[src/rtl/aes_sched_if.sv]
// Bundle of the client request/response lanes and the shared AES core port.
// The scheduler uses the slave view; the environment (clients plus core) uses the master view.
interface aes_sched_if #(
  parameter int DW = 128
);
  // Two client request lanes, packed {lane1, lane0}
  logic [1:0]      req_valid;
  logic [1:0]      req_ready;
  logic [3:0]      req_func;
  logic [2*DW-1:0] req_data;

  // Response lanes share one data/error bus
  logic [1:0]      rsp_valid;
  logic [1:0]      rsp_ready;
  logic [DW-1:0]   rsp_data;
  logic            rsp_err;

  // Single AES core
  logic            core_enable;
  logic [1:0]      core_func;
  logic [DW-1:0]   core_data;
  logic            core_done;
  logic [DW-1:0]   core_result;

  modport slave (
    input  req_valid, req_func, req_data, rsp_ready, core_done, core_result,
    output req_ready, rsp_valid, rsp_data, rsp_err, core_enable, core_func, core_data
  );

  modport master (
    output req_valid, req_func, req_data, rsp_ready, core_done, core_result,
    input  req_ready, rsp_valid, rsp_data, rsp_err, core_enable, core_func, core_data
  );
endinterface

[src/rtl/aes_sched.sv]
// Two-client round-robin scheduler in front of one AES core.
// Keeps a private key per client and reloads the core key schedule only when
// the requesting client does not own the loaded key or has replaced its key.
// One request is in flight at a time; a watchdog aborts a silent core.
module aes_sched #(
  parameter int DW      = 128,
  parameter int LAT_MAX = 64
) (
  input  logic       clk,
  input  logic       rst,
  aes_sched_if.slave bus
);

  localparam int WDW = $clog2(LAT_MAX + 1);

  typedef enum logic [2:0] {
    S_IDLE    = 3'd0,
    S_LOADKEY = 3'd1,
    S_WAITKEY = 3'd2,
    S_RUN     = 3'd3,
    S_WAITRUN = 3'd4,
    S_RESP    = 3'd5
  } state_t;

  state_t               state_q,     state_d;
  logic [1:0][DW-1:0]   key_q,       key_d;
  logic [1:0]           key_vld_q,   key_vld_d;
  logic [1:0]           key_dirty_q, key_dirty_d;
  logic                 owner_q,     owner_d;
  logic                 owner_vld_q, owner_vld_d;
  logic                 rr_q,        rr_d;
  logic                 cur_q,       cur_d;
  logic [1:0]           cur_func_q,  cur_func_d;
  logic [DW-1:0]        cur_data_q,  cur_data_d;
  logic [WDW-1:0]       wd_q,        wd_d;
  logic [1:0]           rsp_valid_q, rsp_valid_d;
  logic [DW-1:0]        rsp_data_q,  rsp_data_d;
  logic                 rsp_err_q,   rsp_err_d;
  logic                 core_en_q,   core_en_d;
  logic [1:0]           core_func_q, core_func_d;
  logic [DW-1:0]        core_data_q, core_data_d;

  logic                 grant;
  logic [1:0]           req_ready_s;
  logic                 hs;
  logic [1:0]           func_g;
  logic [DW-1:0]        data_g;

  function automatic logic [1:0] onehot2(input logic idx);
    return idx ? 2'b10 : 2'b01;
  endfunction

  // Arbitration: pick the single valid client, or the rr pointer when both ask
  always_comb begin
    grant       = 1'b0;
    req_ready_s = 2'b00;
    if (bus.req_valid == 2'b11) begin
      grant = rr_q;
    end else begin
      grant = bus.req_valid[1];
    end
    if (rst && (state_q == S_IDLE) && (bus.req_valid != 2'b00)) begin
      req_ready_s = onehot2(grant);
    end else begin
      req_ready_s = 2'b00;
    end
  end

  assign hs     = |(req_ready_s & bus.req_valid);
  assign func_g = grant ? bus.req_func[3:2] : bus.req_func[1:0];
  assign data_g = grant ? bus.req_data[2*DW-1:DW] : bus.req_data[DW-1:0];

  // Next-state and registered-output computation for the scheduler FSM
  always_comb begin
    state_d     = state_q;
    key_d       = key_q;
    key_vld_d   = key_vld_q;
    key_dirty_d = key_dirty_q;
    owner_d     = owner_q;
    owner_vld_d = owner_vld_q;
    rr_d        = rr_q;
    cur_d       = cur_q;
    cur_func_d  = cur_func_q;
    cur_data_d  = cur_data_q;
    wd_d        = wd_q;
    rsp_valid_d = rsp_valid_q;
    rsp_data_d  = rsp_data_q;
    rsp_err_d   = rsp_err_q;
    core_en_d   = 1'b0;
    core_func_d = 2'b00;
    core_data_d = '0;

    case (state_q)
      S_IDLE: begin
        if (hs) begin
          rr_d = ~grant;
          case (func_g)
            2'd1: begin
              // New key; dirty forces a reload even if this client owns the core
              key_d[grant]       = data_g;
              key_vld_d[grant]   = 1'b1;
              key_dirty_d[grant] = 1'b1;
            end
            2'd2, 2'd3: begin
              cur_d      = grant;
              cur_func_d = func_g;
              cur_data_d = data_g;
              if (!key_vld_q[grant]) begin
                state_d     = S_RESP;
                rsp_valid_d = onehot2(grant);
                rsp_err_d   = 1'b1;
                rsp_data_d  = '0;
              end else if (!owner_vld_q || (owner_q != grant) || key_dirty_q[grant]) begin
                state_d     = S_LOADKEY;
                core_en_d   = 1'b1;
                core_func_d = 2'd1;
                core_data_d = key_q[grant];
              end else begin
                state_d     = S_RUN;
                core_en_d   = 1'b1;
                core_func_d = func_g;
                core_data_d = data_g;
              end
            end
            default: begin
              // Reserved function: accepted and dropped
              state_d = S_IDLE;
            end
          endcase
        end else begin
          state_d = S_IDLE;
        end
      end

      S_LOADKEY: begin
        state_d = S_WAITKEY;
        wd_d    = '0;
      end

      S_WAITKEY: begin
        if (bus.core_done) begin
          owner_d             = cur_q;
          owner_vld_d         = 1'b1;
          key_dirty_d[cur_q]  = 1'b0;
          state_d             = S_RUN;
          core_en_d           = 1'b1;
          core_func_d         = cur_func_q;
          core_data_d         = cur_data_q;
        end else if (wd_q == WDW'(LAT_MAX - 1)) begin
          state_d     = S_RESP;
          owner_vld_d = 1'b0;
          rsp_valid_d = onehot2(cur_q);
          rsp_err_d   = 1'b1;
          rsp_data_d  = '0;
        end else begin
          wd_d = wd_q + WDW'(1);
        end
      end

      S_RUN: begin
        state_d = S_WAITRUN;
        wd_d    = '0;
      end

      S_WAITRUN: begin
        if (bus.core_done) begin
          state_d     = S_RESP;
          rsp_valid_d = onehot2(cur_q);
          rsp_err_d   = 1'b0;
          rsp_data_d  = bus.core_result;
        end else if (wd_q == WDW'(LAT_MAX - 1)) begin
          // Core state unknown after an abort: force the next request to reload
          state_d     = S_RESP;
          owner_vld_d = 1'b0;
          rsp_valid_d = onehot2(cur_q);
          rsp_err_d   = 1'b1;
          rsp_data_d  = '0;
        end else begin
          wd_d = wd_q + WDW'(1);
        end
      end

      S_RESP: begin
        if (bus.rsp_ready[cur_q]) begin
          state_d     = S_IDLE;
          rsp_valid_d = 2'b00;
          rsp_err_d   = 1'b0;
          rsp_data_d  = '0;
        end else begin
          state_d = S_RESP;
        end
      end

      default: begin
        state_d = S_IDLE;
      end
    endcase
  end

  // State and output registers; reset drops all keys and any in-flight work
  always_ff @(posedge clk or negedge rst) begin
    if (!rst) begin
      state_q     <= S_IDLE;
      key_q       <= '0;
      key_vld_q   <= 2'b00;
      key_dirty_q <= 2'b00;
      owner_q     <= 1'b0;
      owner_vld_q <= 1'b0;
      rr_q        <= 1'b0;
      cur_q       <= 1'b0;
      cur_func_q  <= 2'b00;
      cur_data_q  <= '0;
      wd_q        <= '0;
      rsp_valid_q <= 2'b00;
      rsp_data_q  <= '0;
      rsp_err_q   <= 1'b0;
      core_en_q   <= 1'b0;
      core_func_q <= 2'b00;
      core_data_q <= '0;
    end else begin
      state_q     <= state_d;
      key_q       <= key_d;
      key_vld_q   <= key_vld_d;
      key_dirty_q <= key_dirty_d;
      owner_q     <= owner_d;
      owner_vld_q <= owner_vld_d;
      rr_q        <= rr_d;
      cur_q       <= cur_d;
      cur_func_q  <= cur_func_d;
      cur_data_q  <= cur_data_d;
      wd_q        <= wd_d;
      rsp_valid_q <= rsp_valid_d;
      rsp_data_q  <= rsp_data_d;
      rsp_err_q   <= rsp_err_d;
      core_en_q   <= core_en_d;
      core_func_q <= core_func_d;
      core_data_q <= core_data_d;
    end
  end

  assign bus.req_ready   = req_ready_s;
  assign bus.rsp_valid   = rsp_valid_q;
  assign bus.rsp_data    = rsp_data_q;
  assign bus.rsp_err     = rsp_err_q;
  assign bus.core_enable = core_en_q;
  assign bus.core_func   = core_func_q;
  assign bus.core_data   = core_data_q;

endmodule

[src/flat_wrapper.sv]
// flat-port wrapper written by rule: the top's interface ports become plain ports
module aes_sched_flat 
#(
  parameter int DW      = 128,
  parameter int LAT_MAX = 64
)
  (clk, rst, bus_req_valid, bus_req_func, bus_req_data, bus_rsp_ready, bus_core_done, bus_core_result, bus_req_ready, bus_rsp_valid, bus_rsp_data, bus_rsp_err, bus_core_enable, bus_core_func, bus_core_data);
  aes_sched_if #(.DW(DW)) bus_i ();
  input  logic clk;
  input  logic rst;
  input wire logic [$bits(bus_i.req_valid)-1:0] bus_req_valid;
  input wire logic [$bits(bus_i.req_func)-1:0] bus_req_func;
  input wire logic [$bits(bus_i.req_data)-1:0] bus_req_data;
  input wire logic [$bits(bus_i.rsp_ready)-1:0] bus_rsp_ready;
  input wire logic [$bits(bus_i.core_done)-1:0] bus_core_done;
  input wire logic [$bits(bus_i.core_result)-1:0] bus_core_result;
  output wire logic [$bits(bus_i.req_ready)-1:0] bus_req_ready;
  output wire logic [$bits(bus_i.rsp_valid)-1:0] bus_rsp_valid;
  output wire logic [$bits(bus_i.rsp_data)-1:0] bus_rsp_data;
  output wire logic [$bits(bus_i.rsp_err)-1:0] bus_rsp_err;
  output wire logic [$bits(bus_i.core_enable)-1:0] bus_core_enable;
  output wire logic [$bits(bus_i.core_func)-1:0] bus_core_func;
  output wire logic [$bits(bus_i.core_data)-1:0] bus_core_data;
  assign bus_i.req_valid = bus_req_valid;
  assign bus_i.req_func = bus_req_func;
  assign bus_i.req_data = bus_req_data;
  assign bus_i.rsp_ready = bus_rsp_ready;
  assign bus_i.core_done = bus_core_done;
  assign bus_i.core_result = bus_core_result;
  assign bus_req_ready = bus_i.req_ready;
  assign bus_rsp_valid = bus_i.rsp_valid;
  assign bus_rsp_data = bus_i.rsp_data;
  assign bus_rsp_err = bus_i.rsp_err;
  assign bus_core_enable = bus_i.core_enable;
  assign bus_core_func = bus_i.core_func;
  assign bus_core_data = bus_i.core_data;
  aes_sched #(.DW(DW), .LAT_MAX(LAT_MAX)) u_core (.clk(clk), .rst(rst), .bus(bus_i));
endmodule
[config.mk]
export PLATFORM = asap7
export DESIGN_NAME = aes_sched_flat
export DESIGN_NICKNAME = d
export VERILOG_FILES = /design/src/rtl/aes_sched_if.sv /design/src/rtl/aes_sched.sv /design/src/flat_wrapper.sv
export SDC_FILE = /design/constraint.sdc
export NUM_CORES = 1
export LEC_CHECK = 0
export ABC_AREA = 1
export BUFFER_PORTS_ARGS = -buffer_cell BUFx4_ASAP7_75t_R
export CORE_MARGIN = 1.2
export CORE_UTILIZATION = 55
export CORNER = BC
export DETAILED_ROUTE_END_ITERATION = 10
export PLACE_DENSITY = 0.79
export SLEW_MARGIN = 20
export SYNTH_ARGS = -nofsm -noshare
export SYNTH_HDL_FRONTEND = slang
export SYNTH_SLANG_ARGS = --single-unit
[constraint.sdc]
# times in ps, capacitances in fF
create_clock -name clk -period 691 [get_ports clk]
set_input_delay 103.65 -clock clk [delete_from_list [all_inputs] [get_ports clk]]
set_output_delay 103.65 -clock clk [all_outputs]
set_load 2 [all_outputs]
==> results.yml, run 1 <==
run_status:
  status: "finished clean"
detailed_routing:
  drtIter0Drc: 718
  wl_m2_mm: 4.21
  wl_per_cell_um: 2.15
  dr_wl_m3_mm: 5.99
  routed-via-count: 39100
  ant_nets: 0
  top_layer: "M6"
  viasPerCell: 6.90
  m4_length_mm: 1.58
  routed_wl_mm: 12.2
  firstDrtPassIters: 4
  drc_errors: 0
cts:
  cts_tree: "done"
  postCtsSetupBuffers: 0
  clock_path_buffers: 3
  clkTransAtPathRegs_ps: 14
  h-tree-depth: 2
  insertion_delay_ps: 76
  cts.sinks: 666
  cts-root-buf: "BUFx8"
  cts_resized: 0
  cts_buffers: 37
  ctsHoldBuffers: 0
global_routing:
  grt_remaining_overflow: 0
  grt_usage_pct: 12.3
  grt_max_degree: 128
  grt_first_pass_wirelength_mm: 19.2
  grt_pass1_vias: 35300
sta:
  worst_slew_pin_slew_ps: 264
  rsz0062_at_grt: "no"
  slew_violations: 0
  finalSetupViolations: 0
  finalCritPeriodShare_pct: 62.2
  max_freq_ghz: 2.32
  final.setup_skew_ps: 9.30
  fin_ws_ps: 261
  max-slew-margin-rel_pct: 17.6
  min_period_ps: 430
  hold_viol_final: 0
  fin_hold_ws_ps: 24.1
  setup_tns_ps: 0
placement:
  io_buffer_count: 658
  gp_congestion: 0.566
  dpl.hpwl_mm: 8.56
  dp_slack_ps: 257
synth:
  synth-warning-count: 1
  synth-xor-area-share_pct: 0.0862
  async_flop_share_pct: 100
  synth_area_um2: 558
  syn_inst: 4209
  synth_compound_area_share_pct: 26.4
  ys_types: 32
  synth_fa_ha_area_share_pct: 0
  ys.flop_type: "DFFASRHQNx1"
  syn_area_per_cell_um2: 0.133
  yosys.area_share.simple_pct: 17.9
  synth_seq_cells: 666
  synth_comb_area_leader: "compound AO/OA/AOI/OAI gates"
  seq_area_frac_synth_pct: 45.2
finish:
  area_growth_pct: 19.2
  fillers: 5391
  utilization_pct: 66.2
  final_common_cell: "OAI21x1"
  final_cell_mix: "920 x OAI21x1, 801 x INVx1, 666 x DFFASRHQNx1, 666 x TIEHIx1, 657 x BUFx4"
  drive_gt1_share_pct: 19.9
  seqCellArea_um2: 252
  n_antenna_cell: 0
  multi_input_comb_area_um2: 248
  layout.nets: 5744
floorplan:
  chipHeight_um: 34.3
  initial_utilization_pct: 55.5
  io_pins: 659
  die_x_um: 34.3
  rows: 117
  dieArea_mm2: 0.00117
  coreArea_mm2: 0.00100
worst_setup_path:
  path_cells: "NAND2x2 -> NAND2x2 -> BUFx6f -> BUFx6f -> NAND2x1 -> OAI21x1 -> INVx1 -> AND2x2 -> OAI21x1"
  arrival_ps: 495
  critical_path_class: "register to register"
  slowest_delay_ps: 62
  crit_fanout: 127
  critical_path.startpoint_type: "register"
  crit_family: "buffers and inverters"
  path_buf_inv: 3
  required_ps: 756
  critPathCaptureType: "register"
  slowest_stage: "BUFx6f"
power:
  finalPower_mw: 7.53
  ir_drop_mv: 6.28
  comb_power_share_pct: 51.6
  p_leak_nw: 333
  p_sw_share_pct: 42.9
  internal_power_mw: 4.29
  pwr-share-clk_pct: 14.7
  p_sw_mw: 3.23
  cellPowerDensity_mw_per_mm2: 11300
  seqPwrFrac_pct: 33.7
job:
  drv_cap: 0
hold_path:
  hp-class: "primary input to asynchronous set/reset pin"
[metal layers]
layer,vias to the layer above,track usage (%)
M7,-,0
M6,0,0.0623
M5,6,2.50
M4,426,3.96
M3,2561,24.8
M2,21500,29.4
M1,14700,-
[Yosys cell counts, types with 2 or more instances]
library cell | instances | share of area [%]
DFFASRHQNx1 | 666 | 45
OR2x2 | 128 | 2.0
INVx1 | 802 | 6.3
XOR2x2 | 2 | 0.057
AOI21x1 | 137 | 2.9
INVx2 | 5 | 0.052
AND3x1 | 134 | 2.1
BUFx2 | 197 | 2.6
OR4x1 | 2 | 0.037
NAND3x1 | 10 | 0.29
BUFx6f | 5 | 0.13
AND2x2 | 130 | 2.0
BUFx3 | 70 | 1.1
NOR2x2 | 5 | 0.13
OA21x2 | 2 | 0.037
AO21x1 | 264 | 4.1
NOR2x1 | 275 | 4.3
BUFx4f | 10 | 0.21
NAND2x1 | 426 | 6.7
NAND2x2 | 7 | 0.18
BUFx5 | 2 | 0.042
OAI21x1 | 920 | 19
[final timing paths]
check	from	slack [ps]	cells past startpoint	end
max	u_core.rr_q	261	9	u_core.bus.core_data[46]
max reg2reg	u_core.rr_q	261	9	u_core.bus.core_data[46]
min in group clk	u_core.cur_func_q[1]	37	1	u_core.bus.core_func[1]
min	rst	24	1	u_core.bus.core_data[59]
max in group asynchronous	rst	449	4	u_core.key_q[142]
min reg2reg	u_core.cur_func_q[1]	37	1	u_core.bus.core_func[1]
[final cells by class]
class,instances,area share [%]
Sequential cell,666,38.0
Multi-Input combinational cell,2450,37.3
Timing Repair Buffer,720,11.5
Inverter,808,5.34
Tie cell,666,4.38
Clock buffer,53,2.12
Tap cell,293,1.28
Clock inverter,11,0.195
[power by group through the flow]
| stage | clock [mW] | sequential [mW] | combinational [mW] |
|---|---|---|---|
| after global placement | 0 | 2.56 | 3.83 |
| final | 1.11 | 2.54 | 3.88 |
| after CTS | 1.12 | 2.54 | 3.87 |
| after floorplan | 0 | 2.53 | 3.12 |
| after global routing | 1.16 | 2.57 | 4.06 |
| after detailed placement | 0 | 2.57 | 3.86 |
[stage by stage]
step,instance area (um2),instances
2_1_floorplan,587,4874
3_3_place_gp,648,5597
3_5_place_dp,648,5597
6_report,665,5667
5_1_grt,665,5667
4_1_cts,663,5661
[worst reg2reg max path, stage by stage, from the launching register on]
cell and delay (ps):
DFFASRHQNx1 55, NAND2x2 30, NAND2x2 22, BUFx6f 29, BUFx6f 110, NAND2x1 110, OAI21x1 16, INVx1 23
AND2x2 20, OAI21x1 6
[flip-flops by register name (all words and copies together) (netlist names)]
name / cells
u_core.bus.core_data: 128
u_core.bus.core_func: 2
u_core.bus.rsp_err: 1
u_core.owner_vld_q: 1
u_core.rr_q: 1
u_core.key_vld_q: 2
u_core.owner_q: 1
u_core.state_q: 3
u_core.key_q: 256
u_core.wd_q: 7
u_core.cur_func_q: 2
u_core.bus.core_enable: 1
u_core.key_dirty_q: 2
u_core.bus.rsp_data: 128
u_core.cur_q: 1
u_core.bus.rsp_valid: 2
u_core.cur_data_q: 128
[cell families (layout without fill, tap and decap cells)]
family          count (synthesis)  count (layout)
compound gates               1327            1327
simple gates                 1120            1120
xor+xnor                        3               3
buf+inv                      1092            1592
other cells                     1             666
flops                         666             666
Note: power is estimated with default switching activity, not from simulation.
==> run 2, diff against run 1 <==
==> constraint.sdc (replaced) <==
# times in ps, capacitances in fF
create_clock -name clk -period 430 [get_ports clk]
set_input_delay 64.5 -clock clk [delete_from_list [all_inputs] [get_ports clk]]
set_output_delay 64.5 -clock clk [all_outputs]
set_load 2 [all_outputs]
==> run 2 against run 1 <==
Against the previous run: critical path depth rose by 1; first-iteration DRC count rose by 19%; clock power rose by 59%; non-clock buffer count rose by 33; clock skew fell by 1.4 ps; critical path type unchanged; largest cell class unchanged; highest routed layer is now M5.
==> results.yml, run 2 (same netlist as run 1, synthesis figures left out) <==
floorplan:
  die_x_um: 34.3
  initial_utilization_pct: 55.5
  coreArea_mm2: 0.00100
  io_pins: 659
  dieArea_mm2: 0.00117
  chipHeight_um: 34.3
  rows: 117
placement:
  dp.cells: 5632
  io_buffer_count: 658
  dpl.hpwl_mm: 8.82
  gp_congestion: 0.563
sta:
  rsz0062_at_grt: "no"
  worst_slew_pin_slew_ps: 301
  min_period_ps: 341
  finalSetupViolations: 0
  slew_violations: 0
  max_freq_ghz: 2.93
  max-slew-margin-rel_pct: 5.90
  hold_viol_final: 0
  setup_tns_ps: 0
  finalCritPeriodShare_pct: 79.3
  final.setup_skew_ps: 7.87
detailed_routing:
  viasPerCell: 6.87
  routed_wl_mm: 12.2
  dr_wl_m3_mm: 5.98
  wl_m2_mm: 4.31
  m4_length_mm: 1.54
  drc_errors: 0
  wl_per_cell_um: 2.14
  routed-via-count: 39200
  ant_nets: 0
  drtIter0Drc: 858
  firstDrtPassIters: 4
worst_setup_path:
  required_ps: 492
  critical_path.startpoint_type: "register"
  arrival_ps: 403
  critPathCaptureType: "register"
  critical_path_class: "register to register"
  crit_fanout: 92
  r2r_cells: 10
finish:
  instances_no_fill: 5702
  final_common_cell: "OAI21x1"
  seqCellArea_um2: 252
  area_growth_pct: 19.6
  utilization_pct: 66.4
  multi_input_comb_area_um2: 248
  drive_gt1_share_pct: 20.5
  regMostFlops: "u_core.key_q"
  n_antenna_cell: 0
  largest_register_ffs: 256
  layout.nets: 5777
  final_cell_mix: "920 x OAI21x1, 801 x INVx1, 666 x DFFASRHQNx1, 666 x TIEHIx1, 657 x BUFx4"
  fillers: 5279
cts:
  insertion_delay_ps: 74
  clock_path_buffers: 3
  postCtsSetupBuffers: 0
  cts-root-buf: "BUFx8"
  cts_tree: "done"
  cts_resized: 0
  cts_buffers: 37
  h-tree-depth: 2
  clkTransAtPathRegs_ps: 15
  cts.sinks: 666
run_status:
  status: "finished clean"
power:
  finalPower_mw: 12.1
  cellPowerDensity_mw_per_mm2: 18200
  ir_drop_mv: 15.6
  p_leak_nw: 336
global_routing:
  grt_usage_pct: 12.4
  grt_first_pass_wirelength_mm: 19.3
  grt_remaining_overflow: 0
  grt_pass1_vias: 35200
  grt_max_degree: 130
hold_path:
  hp-class: "primary input to asynchronous set/reset pin"
job:
  drv_cap: 0
==> run 2: changes by cell type in the layout (fill, tap and decap cells not counted), moves of 2 or more <==
| cell | change |
|---|---|
| BUFx8 | +2 |
| INVx5 | -2 |
| BUFx6f | +12 |
| BUFx2 | +6 |
| BUFx16f | -4 |
| BUFx12 | -2 |
| BUFx3 | +23 |
==> run 2: per-layer routing <==
layer  up-vias  part of all wire, %  GRT usage (%)
M1       14700                    -              -
M2       21500                   35           29.5
M3        2535                   49           24.7
M4         416                   13           4.24
M5           0                  3.3           2.43
M6           0                    0              0
M7           -                    0              0
==> run 2: timing repair <==
item / CTS / global route
endpoints found under the hold margin: 20 / 0
hold buffers: 2 / 0
setup endpoints to repair: 0 / 0
==> run 2: area by class of cell <==
cell class / instances / area share, %
Clock buffer: 57 / 2.13
Multi-Input combinational cell: 2450 / 37.1
Sequential cell: 666 / 37.8
Inverter: 808 / 5.32
Tap cell: 293 / 1.28
Tie cell: 666 / 4.36
Timing Repair Buffer: 753 / 11.8
Clock inverter: 9 / 0.157
==> run 2: stage by stage <==
step	cell area (um2)	worst slack, ps	hold slack (ps)
floorplan	587	186	37.3
global placement	651	96.9	38.2
detailed placement	651	93.2	38.7
CTS	667	107	3.31
global route	668	76.1	3.82
finish	668	88.9	6.39
==> run 2: path summary, 6_finish.rpt <==
check                           startpoint                        to  slack (ps)
min                                    rst  u_core.bus.core_data[67]           6
min reg2reg                 u_core.wd_q[6]            u_core.wd_q[6]          39
max in group asynchronous              rst  u_core.bus.core_data[23]         219
max reg2reg                    u_core.rr_q           u_core.key_q[1]          89
max                            u_core.rr_q           u_core.key_q[1]          89
min in group clk           bus_req_func[3]              u_core.cur_q          13
==> run 2: worst max-delay path, cell delays in order (launching register included) <==
cell and delay (ps):
DFFASRHQNx1 53, NAND2x2 18, NAND2x2 34, INVx3 16, NAND2x1 16, NAND2x2 12, NOR2x2 17, NAND2x2 20
BUFx24 29, NAND2x1 35, OAI21x1 12
==> run 2: where the power goes <==
part           switching [mW]  internal, mW
clock network           0.838         0.931
logic                    3.84          2.44
registers               0.529          3.55
==> run 3, diff against run 2 <==
--- a/config.mk
+++ b/config.mk
@@ -8,7 +8,7 @@
 export ABC_AREA = 1
 export BUFFER_PORTS_ARGS = -buffer_cell BUFx4_ASAP7_75t_R
 export CORE_MARGIN = 1.2
-export CORE_UTILIZATION = 55
+export CORE_UTILIZATION = 53
 export CORNER = BC
 export DETAILED_ROUTE_END_ITERATION = 10
 export PLACE_DENSITY = 0.79
==> constraint.sdc (replaced) <==
# times in ps, capacitances in fF
create_clock -name clk -period 310 [get_ports clk]
set_input_delay 46.5 -clock clk [delete_from_list [all_inputs] [get_ports clk]]
set_output_delay 46.5 -clock clk [all_outputs]
set_load 2 [all_outputs]
==> run 3 against run 2 <==
Against the previous run: maximum frequency is 13% higher; sequential power rose by 39%; wire length up 4.9%; sequential cell count is the same; clock power increased by 38%; sequential share of layout area is 1.5 points lower; utilization up 0.34 points; first-iteration DRC count down 2.2%; critical endpoint is now u_core.bus.core_data[55]; register-to-register slack got worse by 82 ps; critical path type unchanged; cell count is 6.2% higher; cell area grew 4.1%.
==> results.yml, run 3 (same netlist as run 1, synthesis figures left out) <==
run_status:
  status: "finished clean"
floorplan:
  chipHeight_um: 34.8
  coreArea_mm2: 0.00104
  io_pins: 659
  die_x_um: 34.8
  dieArea_mm2: 0.00121
  rows: 119
  initial_utilization_pct: 53.6
global_routing:
  grt_pass1_vias: 37400
  grt_remaining_overflow: 0
  grt_usage_pct: 12.4
  grt_first_pass_wirelength_mm: 20.0
  grt_max_degree: 101
sta:
  finalCritPeriodShare_pct: 97.6
  worst_slew_pin_slew_ps: 300
  final.setup_skew_ps: 9.20
  rsz0062_at_grt: "no"
  max_freq_ghz: 3.30
  hold_viol_final: 0
  max-slew-margin-rel_pct: 6.38
  min_period_ps: 303
  finalSetupViolations: 0
  setup_tns_ps: 0
  fin_ws_ps: 7.34
  slew_violations: 0
finish:
  n_antenna_cell: 0
  instances_no_fill: 6057
  drive_gt1_share_pct: 25.3
  area_growth_pct: 24.6
  final_cell_mix: "920 x OAI21x1, 801 x INVx1, 666 x DFFASRHQNx1, 666 x TIEHIx1, 657 x BUFx4"
  final_common_cell: "OAI21x1"
  largest_register_ffs: 256
  fillers: 5346
  regMostFlops: "u_core.key_q"
  layout.nets: 6126
  stdcell_area_um2: 695
cts:
  cts.sinks: 666
  cts_buffers: 37
  clkTransAtPathRegs_ps: 18
  insertion_delay_ps: 75
  cts_tree: "done"
  cts-root-buf: "BUFx8"
  h-tree-depth: 2
  clock_path_buffers: 3
placement:
  dp_slack_ps: 11.1
  dpl.hpwl_mm: 9.16
  gp_congestion: 0.571
  io_buffer_count: 658
  dp.cells: 5673
  dpl_cell_area_um2: 656
power:
  p_leak_nw: 356
  finalPower_mw: 17.1
  cellPowerDensity_mw_per_mm2: 24500
  ir_drop_mv: 14.4
detailed_routing:
  firstDrtPassIters: 4
  wl_m2_mm: 4.28
  drtIter0Drc: 839
  drc_errors: 0
  viasPerCell: 6.72
  ant_nets: 0
  wl_per_cell_um: 2.12
  m4_length_mm: 1.63
  routed-via-count: 40700
  dr_wl_m3_mm: 6.44
  routed_wl_mm: 12.8
worst_setup_path:
  crit_fanout: 54
  critical_path_class: "register to register"
  critPathCaptureType: "register"
  required_ps: 375
  critical_path.startpoint_type: "register"
  arrival_ps: 368
hold_path:
  hp-class: "primary input to register"
job:
  drv_cap: 0
==> run 3: changes by cell type in the layout (fill, tap and decap cells not counted), sizes merged <==
cell,previous run,this run
BUF,810,1150
CKINVDC,1,0
INV,816,827
==> run 3: worst paths after layout <==
| kind | cells after the start | from | slack (ps) | end |
|---|---|---|---|---|
| max in group asynchronous | 4 | rst | 164 | u_core.bus.rsp_data[24] |
| min reg2reg | 1 | u_core.cur_func_q[1] | 38 | u_core.bus.core_func[1] |
| max reg2reg | 9 | u_core.rr_q | 7 | u_core.bus.core_data[55] |
| max | 9 | u_core.rr_q | 7 | u_core.bus.core_data[55] |
| min in group asynchronous | 3 | rst | 15 | u_core.key_q[191] |
| min | 4 | bus_req_data[49] | 5 | u_core.cur_data_q[49] |
==> run 3: metal layers <==
layer	vias up	share of wire [%]	GRT usage, %
M7	-	0	0
M6	2	0	0
M5	2	3.7	2.76
M4	442	13	4.03
M3	2692	50	25.5
M2	22200	33	28.7
M1	15400	-	-
==> run 3: layout make-up <==
type	count	area [um2]	area share, %
multi-input combinational	2450	248	35.6
tap	298	8.69	1.25
sequential	666	252	36.3
tie	666	29.1	4.19
timing repair buffer	1102	106	15.3
inverter	808	35.5	5.11
clock buffer	48	13.4	1.93
clock inverter	19	1.68	0.241
==> run 3: timing repair <==
item                                   4_1_cts  5_1_grt
setup buffers                                0        3
setup endpoints to repair                    0       32
resized for setup                            0        1
hold buffers                               303       10
endpoints found under the hold margin      294       10
==> run 3: stage by stage <==
step | util [%] | hold slack, ps
after CTS | 66.6 | 0.00997
after detailed placement | 63.1 | 39.7
after global placement | 63.1 | 38.6
final | 66.8 | 5.07
after floorplan | - | 29.6
after global routing | 66.8 | 0.0699
==> run 3: worst max-delay path, cell delays in order (launching register included) <==
cell and delay (ps):
DFFASRHQNx1 54, NAND2x2 28, NAND2x2 23, BUFx6f 26
BUFx6f 29, NAND2x1 27, OAI21x1 16, INVx1 21
AND2x2 20, OAI21x1 6
==> run 3: report_power, final <==
| group | internal [mW] | total, mW | switching [mW] |
|---|---|---|---|
| combinational | 3.53 | 8.94 | 5.41 |
| clock | 1.26 | 2.45 | 1.20 |
| sequential | 4.93 | 5.66 | 0.733 |
